$ cat config.mk
export PLATFORM = asap7
export DESIGN_NAME = hack_mem_arbiter
export DESIGN_NICKNAME = d
export VERILOG_FILES = /design/src/rtl/hack_mem_arbiter.sv
export SDC_FILE = /design/constraint.sdc
export NUM_CORES = 1
export LEC_CHECK = 0
export ABC_AREA = 1
export BUFFER_PORTS_ARGS = -buffer_cell BUFx2_ASAP7_75t_R
export CORE_MARGIN = 1.2
export CORE_UTILIZATION = 37
export CORNER = BC
export CTS_CLUSTER_DIAMETER = 40
export DETAILED_ROUTE_END_ITERATION = 12
export PLACE_DENSITY = 0.82
export SLEW_MARGIN = 10
export SYNTH_ARGS = -nofsm -noshare
export SYNTH_HDL_FRONTEND = slang
export SYNTH_SLANG_ARGS = --single-unit
$ cat constraint.sdc
# times in ps, capacitances in fF
create_clock -name wb_clk_i -period 230 [get_ports wb_clk_i]
set_input_delay 46 -clock wb_clk_i [delete_from_list [all_inputs] [get_ports wb_clk_i]]
set_output_delay 46 -clock wb_clk_i [all_outputs]
set_load 1 [all_outputs]
$ cat src/rtl/hack_mem_arbiter.sv
// hack_mem_arbiter
//   Shares one single-port, 1-cycle-read SRAM (Hack data/screen memory) between
//   the Hack CPU data port and the LA-driven host loader port.
//
//   Build option: define ARB_ROUND_ROBIN_EN to replace fixed CPU priority (with
//   host starvation override) by round-robin between the two requesters.
//
// Ports:
//   wb_clk_i, wb_rst_ni          clock, asynchronous active-low reset
//   loader_mode_i                1 = CPU locked out, host owns memory
//   cpu_req_i/we/addr/wdata      CPU request, held stable until cpu_gnt_o
//   cpu_gnt_o, cpu_rvalid_o      CPU grant (combinational), read-valid (N+1)
//   cpu_rdata_o                  CPU read data (mem_rdata_i)
//   host_req_i/we/addr/wdata     host request, held stable until host_gnt_o
//   host_gnt_o, host_rvalid_o    host grant, read-valid
//   host_rdata_o                 host read data (mem_rdata_i)
//   mem_en_o/we/addr/wdata       SRAM command, zero when nobody is granted
//   mem_rdata_i                  SRAM read data, valid the cycle after a read
//   starve_cnt_o                 host starvation counter (debug)
module hack_mem_arbiter #(
   parameter int unsigned ADDR_W       = 15,
   parameter int unsigned DATA_W       = 16,
   parameter int unsigned STARVE_LIMIT = 8
) (
   input  logic              wb_clk_i,
   input  logic              wb_rst_ni,
   input  logic              loader_mode_i,
   input  logic              cpu_req_i,
   input  logic              cpu_we_i,
   input  logic [ADDR_W-1:0] cpu_addr_i,
   input  logic [DATA_W-1:0] cpu_wdata_i,
   output logic              cpu_gnt_o,
   output logic              cpu_rvalid_o,
   output logic [DATA_W-1:0] cpu_rdata_o,
   input  logic              host_req_i,
   input  logic              host_we_i,
   input  logic [ADDR_W-1:0] host_addr_i,
   input  logic [DATA_W-1:0] host_wdata_i,
   output logic              host_gnt_o,
   output logic              host_rvalid_o,
   output logic [DATA_W-1:0] host_rdata_o,
   output logic              mem_en_o,
   output logic              mem_we_o,
   output logic [ADDR_W-1:0] mem_addr_o,
   output logic [DATA_W-1:0] mem_wdata_o,
   input  logic [DATA_W-1:0] mem_rdata_i,
   output logic [7:0]        starve_cnt_o
);

   typedef enum logic [1:0] {
      OwnNone = 2'd0,
      OwnCpu  = 2'd1,
      OwnHost = 2'd2
   } owner_e;

`ifndef ARB_ROUND_ROBIN_EN
   localparam logic [7:0] StarveLim = 8'(STARVE_LIMIT);
`endif

   owner_e     owner_q, owner_d;
   logic [7:0] starve_q, starve_d;
   logic       rd_q, rd_d;     // a read was granted last cycle
   logic       cpu_win, host_win;

   // Grant decision from current requests and registered state.
   always_comb begin
      cpu_win  = 1'b0;
      host_win = 1'b0;
      if (loader_mode_i) begin
         host_win = host_req_i;
      end else begin
`ifdef ARB_ROUND_ROBIN_EN
         if (cpu_req_i && host_req_i) begin
            // Non-owner wins; with no owner yet the CPU goes first.
            if (owner_q == OwnCpu) host_win = 1'b1;
            else                   cpu_win  = 1'b1;
         end else begin
            cpu_win  = cpu_req_i;
            host_win = host_req_i;
         end
`else
         if (host_req_i && (starve_q >= StarveLim)) begin
            host_win = 1'b1;
         end else if (cpu_req_i) begin
            cpu_win = 1'b1;
         end else begin
            host_win = host_req_i;
         end
`endif
      end
   end

   // Reset forces grants low immediately, not just at the next edge.
   assign cpu_gnt_o  = cpu_win  & wb_rst_ni;
   assign host_gnt_o = host_win & wb_rst_ni;

   // SRAM command mux.
   always_comb begin
      mem_en_o    = 1'b0;
      mem_we_o    = 1'b0;
      mem_addr_o  = '0;
      mem_wdata_o = '0;
      if (cpu_gnt_o) begin
         mem_en_o    = 1'b1;
         mem_we_o    = cpu_we_i;
         mem_addr_o  = cpu_addr_i;
         mem_wdata_o = cpu_wdata_i;
      end else if (host_gnt_o) begin
         mem_en_o    = 1'b1;
         mem_we_o    = host_we_i;
         mem_addr_o  = host_addr_i;
         mem_wdata_o = host_wdata_i;
      end
   end

   // Next-state: owner, read-pending and starvation counter.
   always_comb begin
      owner_d  = owner_q;
      rd_d     = mem_en_o & ~mem_we_o;
      starve_d = 8'd0;
      if (cpu_gnt_o) begin
         owner_d = OwnCpu;
      end else if (host_gnt_o) begin
         owner_d = OwnHost;
      end
      if (host_req_i && !host_gnt_o) begin
         starve_d = (starve_q == 8'hFF) ? starve_q : starve_q + 8'd1;
      end
   end

   always_ff @(posedge wb_clk_i or negedge wb_rst_ni) begin
      if (!wb_rst_ni) begin
         owner_q  <= OwnNone;
         rd_q     <= 1'b0;
         starve_q <= 8'd0;
      end else begin
         owner_q  <= owner_d;
         rd_q     <= rd_d;
         starve_q <= starve_d;
      end
   end

   // owner_q names last cycle's grantee, so it routes the read-valid pulse
   // even if loader_mode_i changed since.
   assign cpu_rvalid_o  = rd_q & (owner_q == OwnCpu);
   assign host_rvalid_o = rd_q & (owner_q == OwnHost);
   assign cpu_rdata_o   = mem_rdata_i;
   assign host_rdata_o  = mem_rdata_i;
   assign starve_cnt_o  = starve_q;

endmodule

==> results.py, run 1 <==
metrics = {
    "setup_path": {
        "cp.buffers_inverters": 3,
        "reg2reg_depth": 9,
        "critPathArrivalTime_ps": 197,
        "start_kind": "register",
        "end_kind": "output pin",
        "cp_max_fo": 9,
        "reg2reg_slack_ps": 47,
        "cpPeakStageDelay_ps": 51,
        "timing.rr.start": "starve_cnt_o[7]$_DFFE_PN0P_",
        "crit_chain": "NAND3x2, NOR2x1, AOI21x1, NAND2x2, BUFx6f, INVx8, AO21x2, BUFx3",
        "crit_family": "flip-flops",
        "cp_slowest_cell": "DFFASRHQNx1",
        "crit_type": "register to output pin",
        "cp.required_ps": 184,
        "regToRegEndpoint": "owner_q[1]$_DFFE_PN0P_",
    },
    "timing": {
        "tns_ps": -297,
        "setup_viol_count_final": 33,
        "hold_violations": 0,
        "slew_headroom_pct": 85.2,
        "clock_skew_ps": 2.30,
        "final_max_slew_viol_count": 0,
        "min_period_ps": 243,
        "finalHoldWorstSlack_ps": 8.94,
        "setup_slack_ps": -12.9,
        "worstMarginPinSlew_ps": 47.5,
        "fmax_mhz": 4120,
        "post-route-period-util_pct": 106,
        "grt_setup_unrepaired": "true",
    },
    "pwr": {
        "power_uw": 234,
        "power.leakage_uw": 0.0190,
        "irDropWorstVdd_mv": 1.98,
        "power_density_mw_per_mm2": 7940,
    },
    "logic_synthesis": {
        "ys_types": 23,
        "syn_inst": 175,
        "syn_avg_cell_area_um2": 0.110,
        "synthesis.area_um2": 19.3,
        "ys_seq_elements": 11,
        "yosys_warnings": 1,
        "yosysSeqAreaShare_pct": 21.6,
    },
    "detailed_routing": {
        "wire_per_inst_um": 1.72,
        "via_count": 1922,
        "antenna_left": 0,
        "wl_m3_um": 236,
        "first_pass_iters": 2,
        "drtIter0Drc": 70,
        "drc_errors": 0,
        "wirelength_um": 574,
        "viasPerCell": 5.77,
        "wl_m4_um": 94,
        "wl_m2_um": 174,
    },
    "status": {
        "violations": "negative setup slack",
        "status": "finished, violations left",
    },
    "clocking": {
        "cts_hold_buffers": 0,
        "cts_made_buffers": 3,
        "clockRootBuffer": "BUFx2",
        "cts_sinks": 11,
        "clk_latency_ps": 30,
        "cts_tree": "built",
        "cts_max_level": 1,
        "clk_pin_slew_worst_paths_ps": 15,
        "clock_tree.buffer_depth": 2,
    },
    "finish": {
        "area_delta_synth_final_pct": 52.3,
        "drive_gt1_share_pct": 65.1,
        "nets": 367,
        "fillerInstances": 272,
        "fin_cells": 333,
        "num_antenna_cells": 0,
    },
    "placement": {
        "place_hpwl_um": 466,
        "gp_congestion": 0.540,
        "io_buffers": 113,
        "dp_cells": 316,
    },
    "die": {
        "core_um2": 50.4,
        "core.rowCount": 26,
        "die_area_um2": 92.6,
        "die_h_um": 9.63,
        "start_util_pct": 38.3,
        "ios": 162,
        "die_x_um": 9.63,
    },
    "grt": {
        "grt_pass1_wl_um": 862,
        "grt_max_degree": 22,
        "grt_pass1_vias": 1946,
        "grt-ovfl-total": 0,
        "grt_usage_pct": 7.25,
    },
    "worst_hold_path": {
        "hold_path_class": "input port to asynchronous set/reset pin",
    },
    "run": {
        "drv_cap": 0,
    },
}
## state kept, by name, summed over array words and instances (netlist names)
| signal | cells |
|---|---|
| starve_cnt_o | 8 |
| rd_q | 1 |
| owner_q | 2 |
## worst max-delay path by stage
stage | end | slack (ps) | cells past startpoint | start
3_5_place_dp | mem_wdata_o[13] | 14 | 8 | loader_mode_i
4_1_cts | mem_wdata_o[13] | -12 | 8 | starve_cnt_o[5]$_DFFE_PN0P_
6_report | mem_wdata_o[13] | -13 | 8 | starve_cnt_o[7]$_DFFE_PN0P_
3_3_place_gp | mem_addr_o[2] | 15 | 8 | loader_mode_i
2_1_floorplan | mem_addr_o[0] | 26 | 7 | starve_cnt_o[7]$_DFFE_PN0P_
5_1_grt | mem_wdata_o[13] | -20 | 8 | starve_cnt_o[7]$_DFFE_PN0P_
## Yosys cell counts
cell,number,area (µm²)
AND2x2,2,0.175
AND3x1,35,3.06
AO21x1,4,0.350
AO21x2,29,2.96
AOI21x1,8,0.933
BUFx12f,1,0.262
BUFx2,39,2.84
BUFx6f,2,0.292
DFFASRHQNx1,11,4.17
INVx1,15,0.656
INVx2,3,0.175
INVx5,1,0.102
NAND2x1,4,0.350
NAND2x2,1,0.146
NAND3x1,2,0.321
NAND3x2,2,0.583
NOR2x1,5,0.437
NOR2x2,1,0.146
NOR3x1,1,0.160
OAI21x1,3,0.350
TIEHIx1,1,0.0437
XNOR2x2,1,0.160
XOR2x2,4,0.642
## cells in the final DEF (no fill, tap or decap)
master | netlist | layout
NOR2x1 | 5 | 5
NOR3x1 | 1 | 1
BUFx2 | 39 | 82
NAND2x1 | 4 | 4
NAND3x1 | 2 | 2
NAND2x2 | 1 | 1
BUFx3 | 0 | 46
INVx2 | 3 | 4
INVx1 | 15 | 14
INVx6 | 0 | 1
BUFx6f | 2 | 6
BUFx12 | 0 | 1
AND2x2 | 2 | 1
XNOR2x2 | 1 | 1
INVx8 | 0 | 1
DFFASRHQNx1 | 11 | 11
BUFx4f | 0 | 1
AO21x1 | 4 | 4
INVx4 | 0 | 1
TIEHIx1 | 1 | 11
AO21x2 | 29 | 29
AND3x1 | 35 | 35
XOR2x2 | 4 | 4
OAI21x1 | 3 | 3
NOR2x2 | 1 | 1
AND2x4 | 0 | 1
AOI21x1 | 8 | 8
NAND3x2 | 2 | 2
## where the power goes
part / leakage [µW] / switching, µW / internal [µW]
registers: 0.00116 / 2.83 / 50.0
clock network: 0.000359 / 25.6 / 46.6
logic: 0.0175 / 41.2 / 67.2
## repair_timing
action | CTS | global route
gates resized for setup | 42 | 2
pin swaps | 3 | 4
cloned | 2 | 0
hold endpoints to repair | 0 | 0
setup buffers | 9 | 2
setup endpoints to repair | 34 | 34
## stage by stage
| step | area (µm²) | util [%] | setup slack [ps] |
|---|---|---|---|
| 2_1_floorplan | 19.8 | - | 26.3 |
| 3_3_place_gp | 26.9 | 53.3 | 15.1 |
| 3_5_place_dp | 26.9 | 53.3 | 14.0 |
| 4_1_cts | 29.2 | 57.9 | -12.2 |
| 5_1_grt | 29.4 | 58.4 | -20.1 |
| 6_report | 29.4 | 58.4 | -12.9 |
## metal layers
layer | part of all wire, % | GRT usage, %
M7 | 0 | 0
M2 | 30 | 14.0
M3 | 41 | 14.1
M4 | 16 | 2.93
M6 | 1.2 | 1.08
M5 | 11 | 3.89
## worst register-to-register path, delay by kind of cell (launching register included)
family | cells | stage delay [ps]
AOI/OAI and AO/OA | 2 | 26
DFF | 1 | 51
buffers and inverters | 4 | 50
and+or+nand+nor | 3 | 43
## kinds of logic (layout without fill, tap and decap cells)
logic type / Yosys count / after routing / share of synthesized area [%]
other: 1 / 11 / 0.226
AO/OA/AOI/OAI: 44 / 44 / 23.8
XOR/XNOR: 5 / 5 / 4.15
AND/OR/NAND/NOR: 53 / 53 / 27.8
flip-flops: 11 / 11 / 21.6
buffers and inverters: 61 / 157 / 22.4
## cell type report
type                            instances  area (µm²)  area share, %
Multi-Input combinational cell        102        10.8           36.8
Sequential cell                        11        4.17           14.2
Tap cell                               52        1.52           5.15
Timing Repair Buffer                  132        10.8           36.6
Tie cell                               11       0.481           1.64
Clock buffer                            4       0.452           1.54
Inverter                               19       0.991           3.37
Timing Repair inverter                  2       0.204          0.694
Note: power is estimated with default switching activity, not from simulation.
==> run 2, diff against run 1 <==
--- a/config.mk
+++ b/config.mk
@@ -7,12 +7,12 @@
 export LEC_CHECK = 0
 export ABC_AREA = 1
 export BUFFER_PORTS_ARGS = -buffer_cell BUFx2_ASAP7_75t_R
-export CORE_MARGIN = 1.2
 export CORE_UTILIZATION = 37
 export CORNER = BC
 export CTS_CLUSTER_DIAMETER = 40
 export DETAILED_ROUTE_END_ITERATION = 12
 export PLACE_DENSITY = 0.82
+export SKIP_LAST_GASP = 1
 export SLEW_MARGIN = 10
 export SYNTH_ARGS = -nofsm -noshare
 export SYNTH_HDL_FRONTEND = slang
==> run 2 against run 1 <==
  * The run still ends with negative setup slack unresolved
  * Critical path depth fell by 1
  * Hold slack better by 0.080 ps
  * Clock skew shrank 0.12 ps
  * Via count fell by 2.8%
  * Utilization is 2.9 points lower
  * Non-clock buffer count decreased by 7
  * Clock power about the same
  * Total power shrank 5.9%
  * Sequential power about the same
  * Critical path type unchanged
  * Critical endpoint is now mem_addr_o[9]
  * Largest power group unchanged
==> results.py, run 2 (synthesis gave the netlist of run 1 again) <==
metrics = {
    "status": {
        "status": "finished, violations left",
        "violations": "negative setup slack",
    },
    "detailed_routing": {
        "first_pass_iters": 4,
        "via_count": 1868,
        "wl_m3_um": 211,
        "drtIter0Drc": 31,
        "wl_m4_um": 62,
        "drc_errors": 0,
        "wirelength_um": 525,
        "wire_per_inst_um": 1.62,
        "wl_m2_um": 190,
        "antenna_left": 0,
        "viasPerCell": 5.75,
    },
    "setup_path": {
        "cpPeakStageDelay_ps": 52,
        "cp_slowest_cell": "DFFASRHQNx1",
        "path_depth": 7,
        "cp_max_fo": 16,
        "crit_path_start": "starve_cnt_o[6]$_DFFE_PN0P_",
        "reg2reg_slack_ps": 54,
        "start_kind": "register",
        "end_kind": "output pin",
        "crit_type": "register to output pin",
        "timing.rr.start": "starve_cnt_o[6]$_DFFE_PN0P_",
        "cp.required_ps": 184,
        "cp.buffers_inverters": 2,
        "critPathArrivalTime_ps": 196,
        "crit_family": "flip-flops",
        "crit_chain": "NAND3x2, NOR2x1, AOI21x1, NAND2x2, INVx4, AO21x2, BUFx2",
        "reg2reg_depth": 7,
    },
    "grt": {
        "grt-ovfl-total": 0,
        "grt_pass1_vias": 1676,
        "grtUsagem4_pct": 2.71,
        "grt_usage_pct": 7.10,
        "grt-busiest-layer": "M2",
        "grt_pass1_wl_um": 779,
        "grt_max_degree": 34,
        "grt_util_m2_pct": 15.1,
        "grt_util_m3_pct": 12.1,
    },
    "finish": {
        "num_antenna_cells": 0,
        "fillerInstances": 280,
        "nets": 359,
        "mostFrequentLayoutCells": "115 x BUFx2, 35 x AND3x1, 29 x AO21x2, 15 x INVx1",
        "largest_reg_flops": 8,
        "final_common_cell": "BUFx2",
        "drive_gt1_share_pct": 64.1,
        "fin_cells": 325,
        "area_delta_synth_final_pct": 44.8,
    },
    "clocking": {
        "clk_latency_ps": 30,
        "clk_pin_slew_worst_paths_ps": 15,
        "cts_tree": "built",
        "clock_tree.buffer_depth": 2,
        "clockRootBuffer": "BUFx2",
        "cts_made_buffers": 3,
        "cts_hold_buffers": 0,
        "cts_sinks": 11,
        "cts_max_level": 1,
    },
    "worst_hold_path": {
        "hold_path_class": "input port to asynchronous set/reset pin",
    },
    "pwr": {
        "power.leakage_uw": 0.0174,
        "power_uw": 220,
        "irDropWorstVdd_mv": 2.16,
        "power_density_mw_per_mm2": 7860,
    },
    "timing": {
        "setup_viol_count_final": 33,
        "final_max_slew_viol_count": 0,
        "min_period_ps": 242,
        "post-route-period-util_pct": 105,
        "fmax_mhz": 4130,
        "grt_setup_unrepaired": "true",
        "clock_skew_ps": 2.18,
        "worstMarginPinSlew_ps": 46.4,
        "tns_ps": -323,
        "slew_headroom_pct": 85.5,
        "hold_violations": 0,
        "setup_slack_ps": -11.9,
    },
    "die": {
        "core_um2": 50.4,
        "die_area_um2": 85.1,
        "die_h_um": 9.23,
        "die_x_um": 9.23,
        "start_util_pct": 38.3,
        "ios": 162,
        "core.rowCount": 26,
    },
    "placement": {
        "place_hpwl_um": 435,
        "gp_congestion": 0.523,
        "io_buffers": 113,
        "dp_cells": 316,
    },
    "run": {
        "drv_cap": 0,
    },
}
-- run 2: path summary, 6_finish.rpt --
kind / to
hold / removal: starve_cnt_o[7]$_DFFE_PN0P_
hold reg to reg: owner_q[0]$_DFFE_PN0P_
max in group asynchronous: starve_cnt_o[4]$_DFFE_PN0P_
setup / recovery: mem_addr_o[9]
min in group wb_clk_i: rd_q$_DFF_PN0_
setup reg to reg: owner_q[1]$_DFFE_PN0P_
-- run 2: layout make-up --
class | instances | area (µm²) | area share [%]
tie | 11 | 0.481 | 1.72
multi-input combinational | 102 | 10.8 | 38.7
timing repair inverter | 1 | 0.0875 | 0.313
timing repair buffer | 125 | 9.48 | 33.9
inverter | 19 | 0.948 | 3.39
sequential | 11 | 4.17 | 14.9
clock buffer | 4 | 0.452 | 1.62
tap | 52 | 1.52 | 5.42
-- run 2: stage by stage --
step | cell area (µm²) | util, % | hold slack, ps | worst slack [ps]
after floorplan | 19.8 | - | 29.1 | 26.3
after global placement | 26.9 | 53.3 | 47.3 | 15.0
after detailed placement | 26.9 | 53.3 | 47.8 | 14.8
after CTS | 27.8 | 55.1 | 8.37 | -14.9
after global routing | 28.0 | 55.5 | 7.48 | -18.6
final | 28.0 | 55.5 | 9.02 | -11.9
-- run 2: report_power, final --
| group | leakage, µW | internal (µW) | switching, µW |
|---|---|---|---|
| sequential | 0.00116 | 50.0 | 2.77 |
| combinational | 0.0159 | 56.6 | 38.0 |
| clock | 0.000359 | 46.6 | 25.6 |
-- run 2: what timing repair did --
item	4_1_cts	5_1_grt
setup endpoints to repair	34	34
gates cloned	1	1
setup buffers	2	1
resized for setup	7	1
pin swaps	1	2
-- run 2: worst reg2reg max path, stage delays in order (launching register included) --
cell and delay (ps):
DFFASRHQNx1 52, NAND3x2 21, NOR2x1 11, AOI21x1 16, NAND2x2 17, INVx4 18
BUFx3 18, AO21x2 11
-- run 2: routing by layer --
metal / share of wire, % / up-vias
M1: - / 729
M7: 0 / -
M6: 0.76 / 0
M5: 11 / 21
M2: 36 / 893
M3: 40 / 142
M4: 12 / 83
==> run 3, diff against run 2 <==
--- a/config.mk
+++ b/config.mk
@@ -7,11 +7,11 @@
 export LEC_CHECK = 0
 export ABC_AREA = 1
 export BUFFER_PORTS_ARGS = -buffer_cell BUFx2_ASAP7_75t_R
-export CORE_UTILIZATION = 37
+export CORE_UTILIZATION = 40
 export CORNER = BC
 export CTS_CLUSTER_DIAMETER = 40
 export DETAILED_ROUTE_END_ITERATION = 12
-export PLACE_DENSITY = 0.82
+export PLACE_DENSITY = 0.87
 export SKIP_LAST_GASP = 1
 export SLEW_MARGIN = 10
 export SYNTH_ARGS = -nofsm -noshare
==> constraint.sdc (replaced) <==
# times in ps, capacitances in fF
create_clock -name wb_clk_i -period 290 [get_ports wb_clk_i]
set_input_delay 58 -clock wb_clk_i [delete_from_list [all_inputs] [get_ports wb_clk_i]]
set_output_delay 58 -clock wb_clk_i [all_outputs]
set_load 1 [all_outputs]
==> run 3 against run 2 <==
  * The flow now finishes without violations
  * First-iteration DRC count fell by 52%
  * Final area fell by 4.4%
  * Cell count fell by 3.7%
  * Sequential power fell by 21%
  * Global-route usage rose by 0.43 points
  * Largest cell class unchanged
  * Wire length fell by 2.1%
  * Critical endpoint is now mem_wdata_o[14]
  * Utilization rose by 1.8 points
  * Non-clock buffer count fell by 9
  * Die area fell by 5.9%
==> results.py, run 3 (synthesis gave the netlist of run 1 again) <==
metrics = {
    "detailed_routing": {
        "antenna_left": 0,
        "wl_m2_um": 165,
        "wl_m4_um": 109,
        "drtIter0Drc": 15,
        "wire_per_inst_um": 1.64,
        "first_pass_iters": 2,
        "viasPerCell": 5.89,
        "wirelength_um": 514,
        "drc_errors": 0,
        "wl_m3_um": 197,
        "via_count": 1844,
        "routed.top_layer": "M6",
    },
    "finish": {
        "area_delta_synth_final_pct": 38.3,
        "fillerInstances": 270,
        "num_antenna_cells": 0,
        "fin_cells": 313,
        "mostFrequentLayoutCells": "117 x BUFx2, 35 x AND3x1, 29 x AO21x2, 15 x INVx1",
        "regArea_um2": 4.17,
        "largest_reg_flops": 8,
        "nets": 349,
        "multi_input_area_um2": 10.8,
        "final_common_cell": "BUFx2",
        "drive_gt1_share_pct": 62.4,
        "finalCoreUtilization_pct": 57.3,
    },
    "pwr": {
        "power.leakage_uw": 0.0156,
        "p_clk_share_pct": 24.5,
        "internal_power_uw": 102,
        "sw_frac_of_total_pct": 33.4,
        "irDropWorstVdd_mv": 1.18,
        "pwr-share-comb_pct": 48.0,
        "power_switching_uw": 51.0,
        "power_density_mw_per_mm2": 5710,
        "p_seq_share_pct": 27.5,
    },
    "grt": {
        "grt_max_degree": 34,
        "grt_usage_pct": 7.53,
        "grt_pass1_wl_um": 782,
        "grt-ovfl-total": 0,
        "grt_pass1_vias": 1803,
    },
    "timing": {
        "setup_viol_count_final": 0,
        "worstMarginPinSlew_ps": 53.0,
        "fmax_mhz": 3710,
        "grt_setup_unrepaired": "false",
        "hold_violations": 0,
        "post-route-period-util_pct": 93.1,
        "setup_slack_ps": 20.1,
        "tns_ps": 0,
        "clock_skew_ps": 1.47,
        "min_period_ps": 270,
        "slew_headroom_pct": 83.4,
        "final_max_slew_viol_count": 0,
    },
    "worst_hold_path": {
        "hold_path_class": "input port to asynchronous set/reset pin",
    },
    "clocking": {
        "cts_made_buffers": 3,
        "cts_setup_buffers": 0,
        "cts_max_level": 1,
        "cts_tree": "built",
        "clock_tree.buffer_depth": 2,
        "clockRootBuffer": "BUFx2",
        "clk_pin_slew_worst_paths_ps": 15,
        "cts_hold_buffers": 0,
        "post_cts_resized": 0,
        "cts_sinks": 11,
        "clk_latency_ps": 29,
    },
    "setup_path": {
        "start_kind": "register",
        "crit_chain": "NAND3x2, NOR2x1, AOI21x1, NAND2x2, INVx5, AO21x2, BUFx2",
        "crit_type": "register to output pin",
        "cp_max_fo": 33,
        "cp.required_ps": 232,
        "cp.buffers_inverters": 2,
        "critPathArrivalTime_ps": 212,
        "cp_slowest_cell": "DFFASRHQNx1",
        "cpPeakStageDelay_ps": 59,
        "crit_family": "flip-flops",
        "end_kind": "output pin",
    },
    "die": {
        "die_area_um2": 80.1,
        "core_um2": 46.7,
        "die_x_um": 8.95,
        "die_h_um": 8.95,
        "core.rowCount": 25,
        "ios": 162,
        "start_util_pct": 41.4,
    },
    "placement": {
        "pre_cts_slack_ps": 45.5,
        "gp_congestion": 0.536,
        "dp_cells": 309,
        "io_buffers": 113,
        "place_hpwl_um": 436,
    },
    "run": {
        "drv_cap": 0,
    },
    "status": {
        "status": "finished clean",
    },
}
[run 3: path summary, 6_finish.rpt]
kind,from,to,slack [ps],depth (start not counted)
max in group asynchronous,wb_rst_ni,owner_q[0]$_DFFE_PN0P_,238,2
worst max register to register,starve_cnt_o[7]$_DFFE_PN0P_,rd_q$_DFF_PN0_,108,6
worst min-delay path,wb_rst_ni,starve_cnt_o[2]$_DFFE_PN0P_,38,2
min in group wb_clk_i,cpu_we_i,rd_q$_DFF_PN0_,48,4
worst min register to register,owner_q[0]$_DFFE_PN0P_,owner_q[0]$_DFFE_PN0P_,50,2
worst max-delay path,starve_cnt_o[7]$_DFFE_PN0P_,mem_wdata_o[14],20,7
[run 3: worst reg2reg max path, stage delays in order (launching register included)]
cell         delay (ps)
DFFASRHQNx1          59
NAND3x2              24
OAI21x1              10
BUFx6f               19
NAND3x1              35
OAI21x1              14
NOR2x1                9
[run 3: power groups by stage]
stage / Combinational (µW) / Sequential [µW] / Clock, µW
2_1_floorplan: 48.7 / 42.6 / 0
3_3_place_gp: 73.0 / 42.8 / 0
3_5_place_dp: 73.5 / 42.9 / 0
4_1_cts: 73.7 / 41.9 / 37.6
5_1_grt: 76.6 / 42.1 / 39.5
6_report: 73.2 / 41.9 / 37.5
[run 3: metal layers]
layer  GRT usage, %  vias up
M3             13.4      172
M7                0        -
M6            0.590        0
M5             3.30       18
M2             16.0      874
M1                -      709
M4             4.14       71
[run 3: per-stage QoR]
step	power (µW)	cell area (µm²)	hold slack, ps
CTS	153	26.7	39.0
detailed placement	116	26.4	50.2
floorplan	91.4	19.8	41.1
global route	158	26.7	39.0
finish	153	26.7	38.1
global placement	116	26.4	49.7
[run 3: cell type report]
cell class	count	share of cell area, %
flip-flops and latches	11	15.6
well taps	50	5.46
multi-input cells	102	40.3
tie cells	11	1.80
clock buffers	4	1.09
repair buffers	116	32.2
inverters	19	3.49
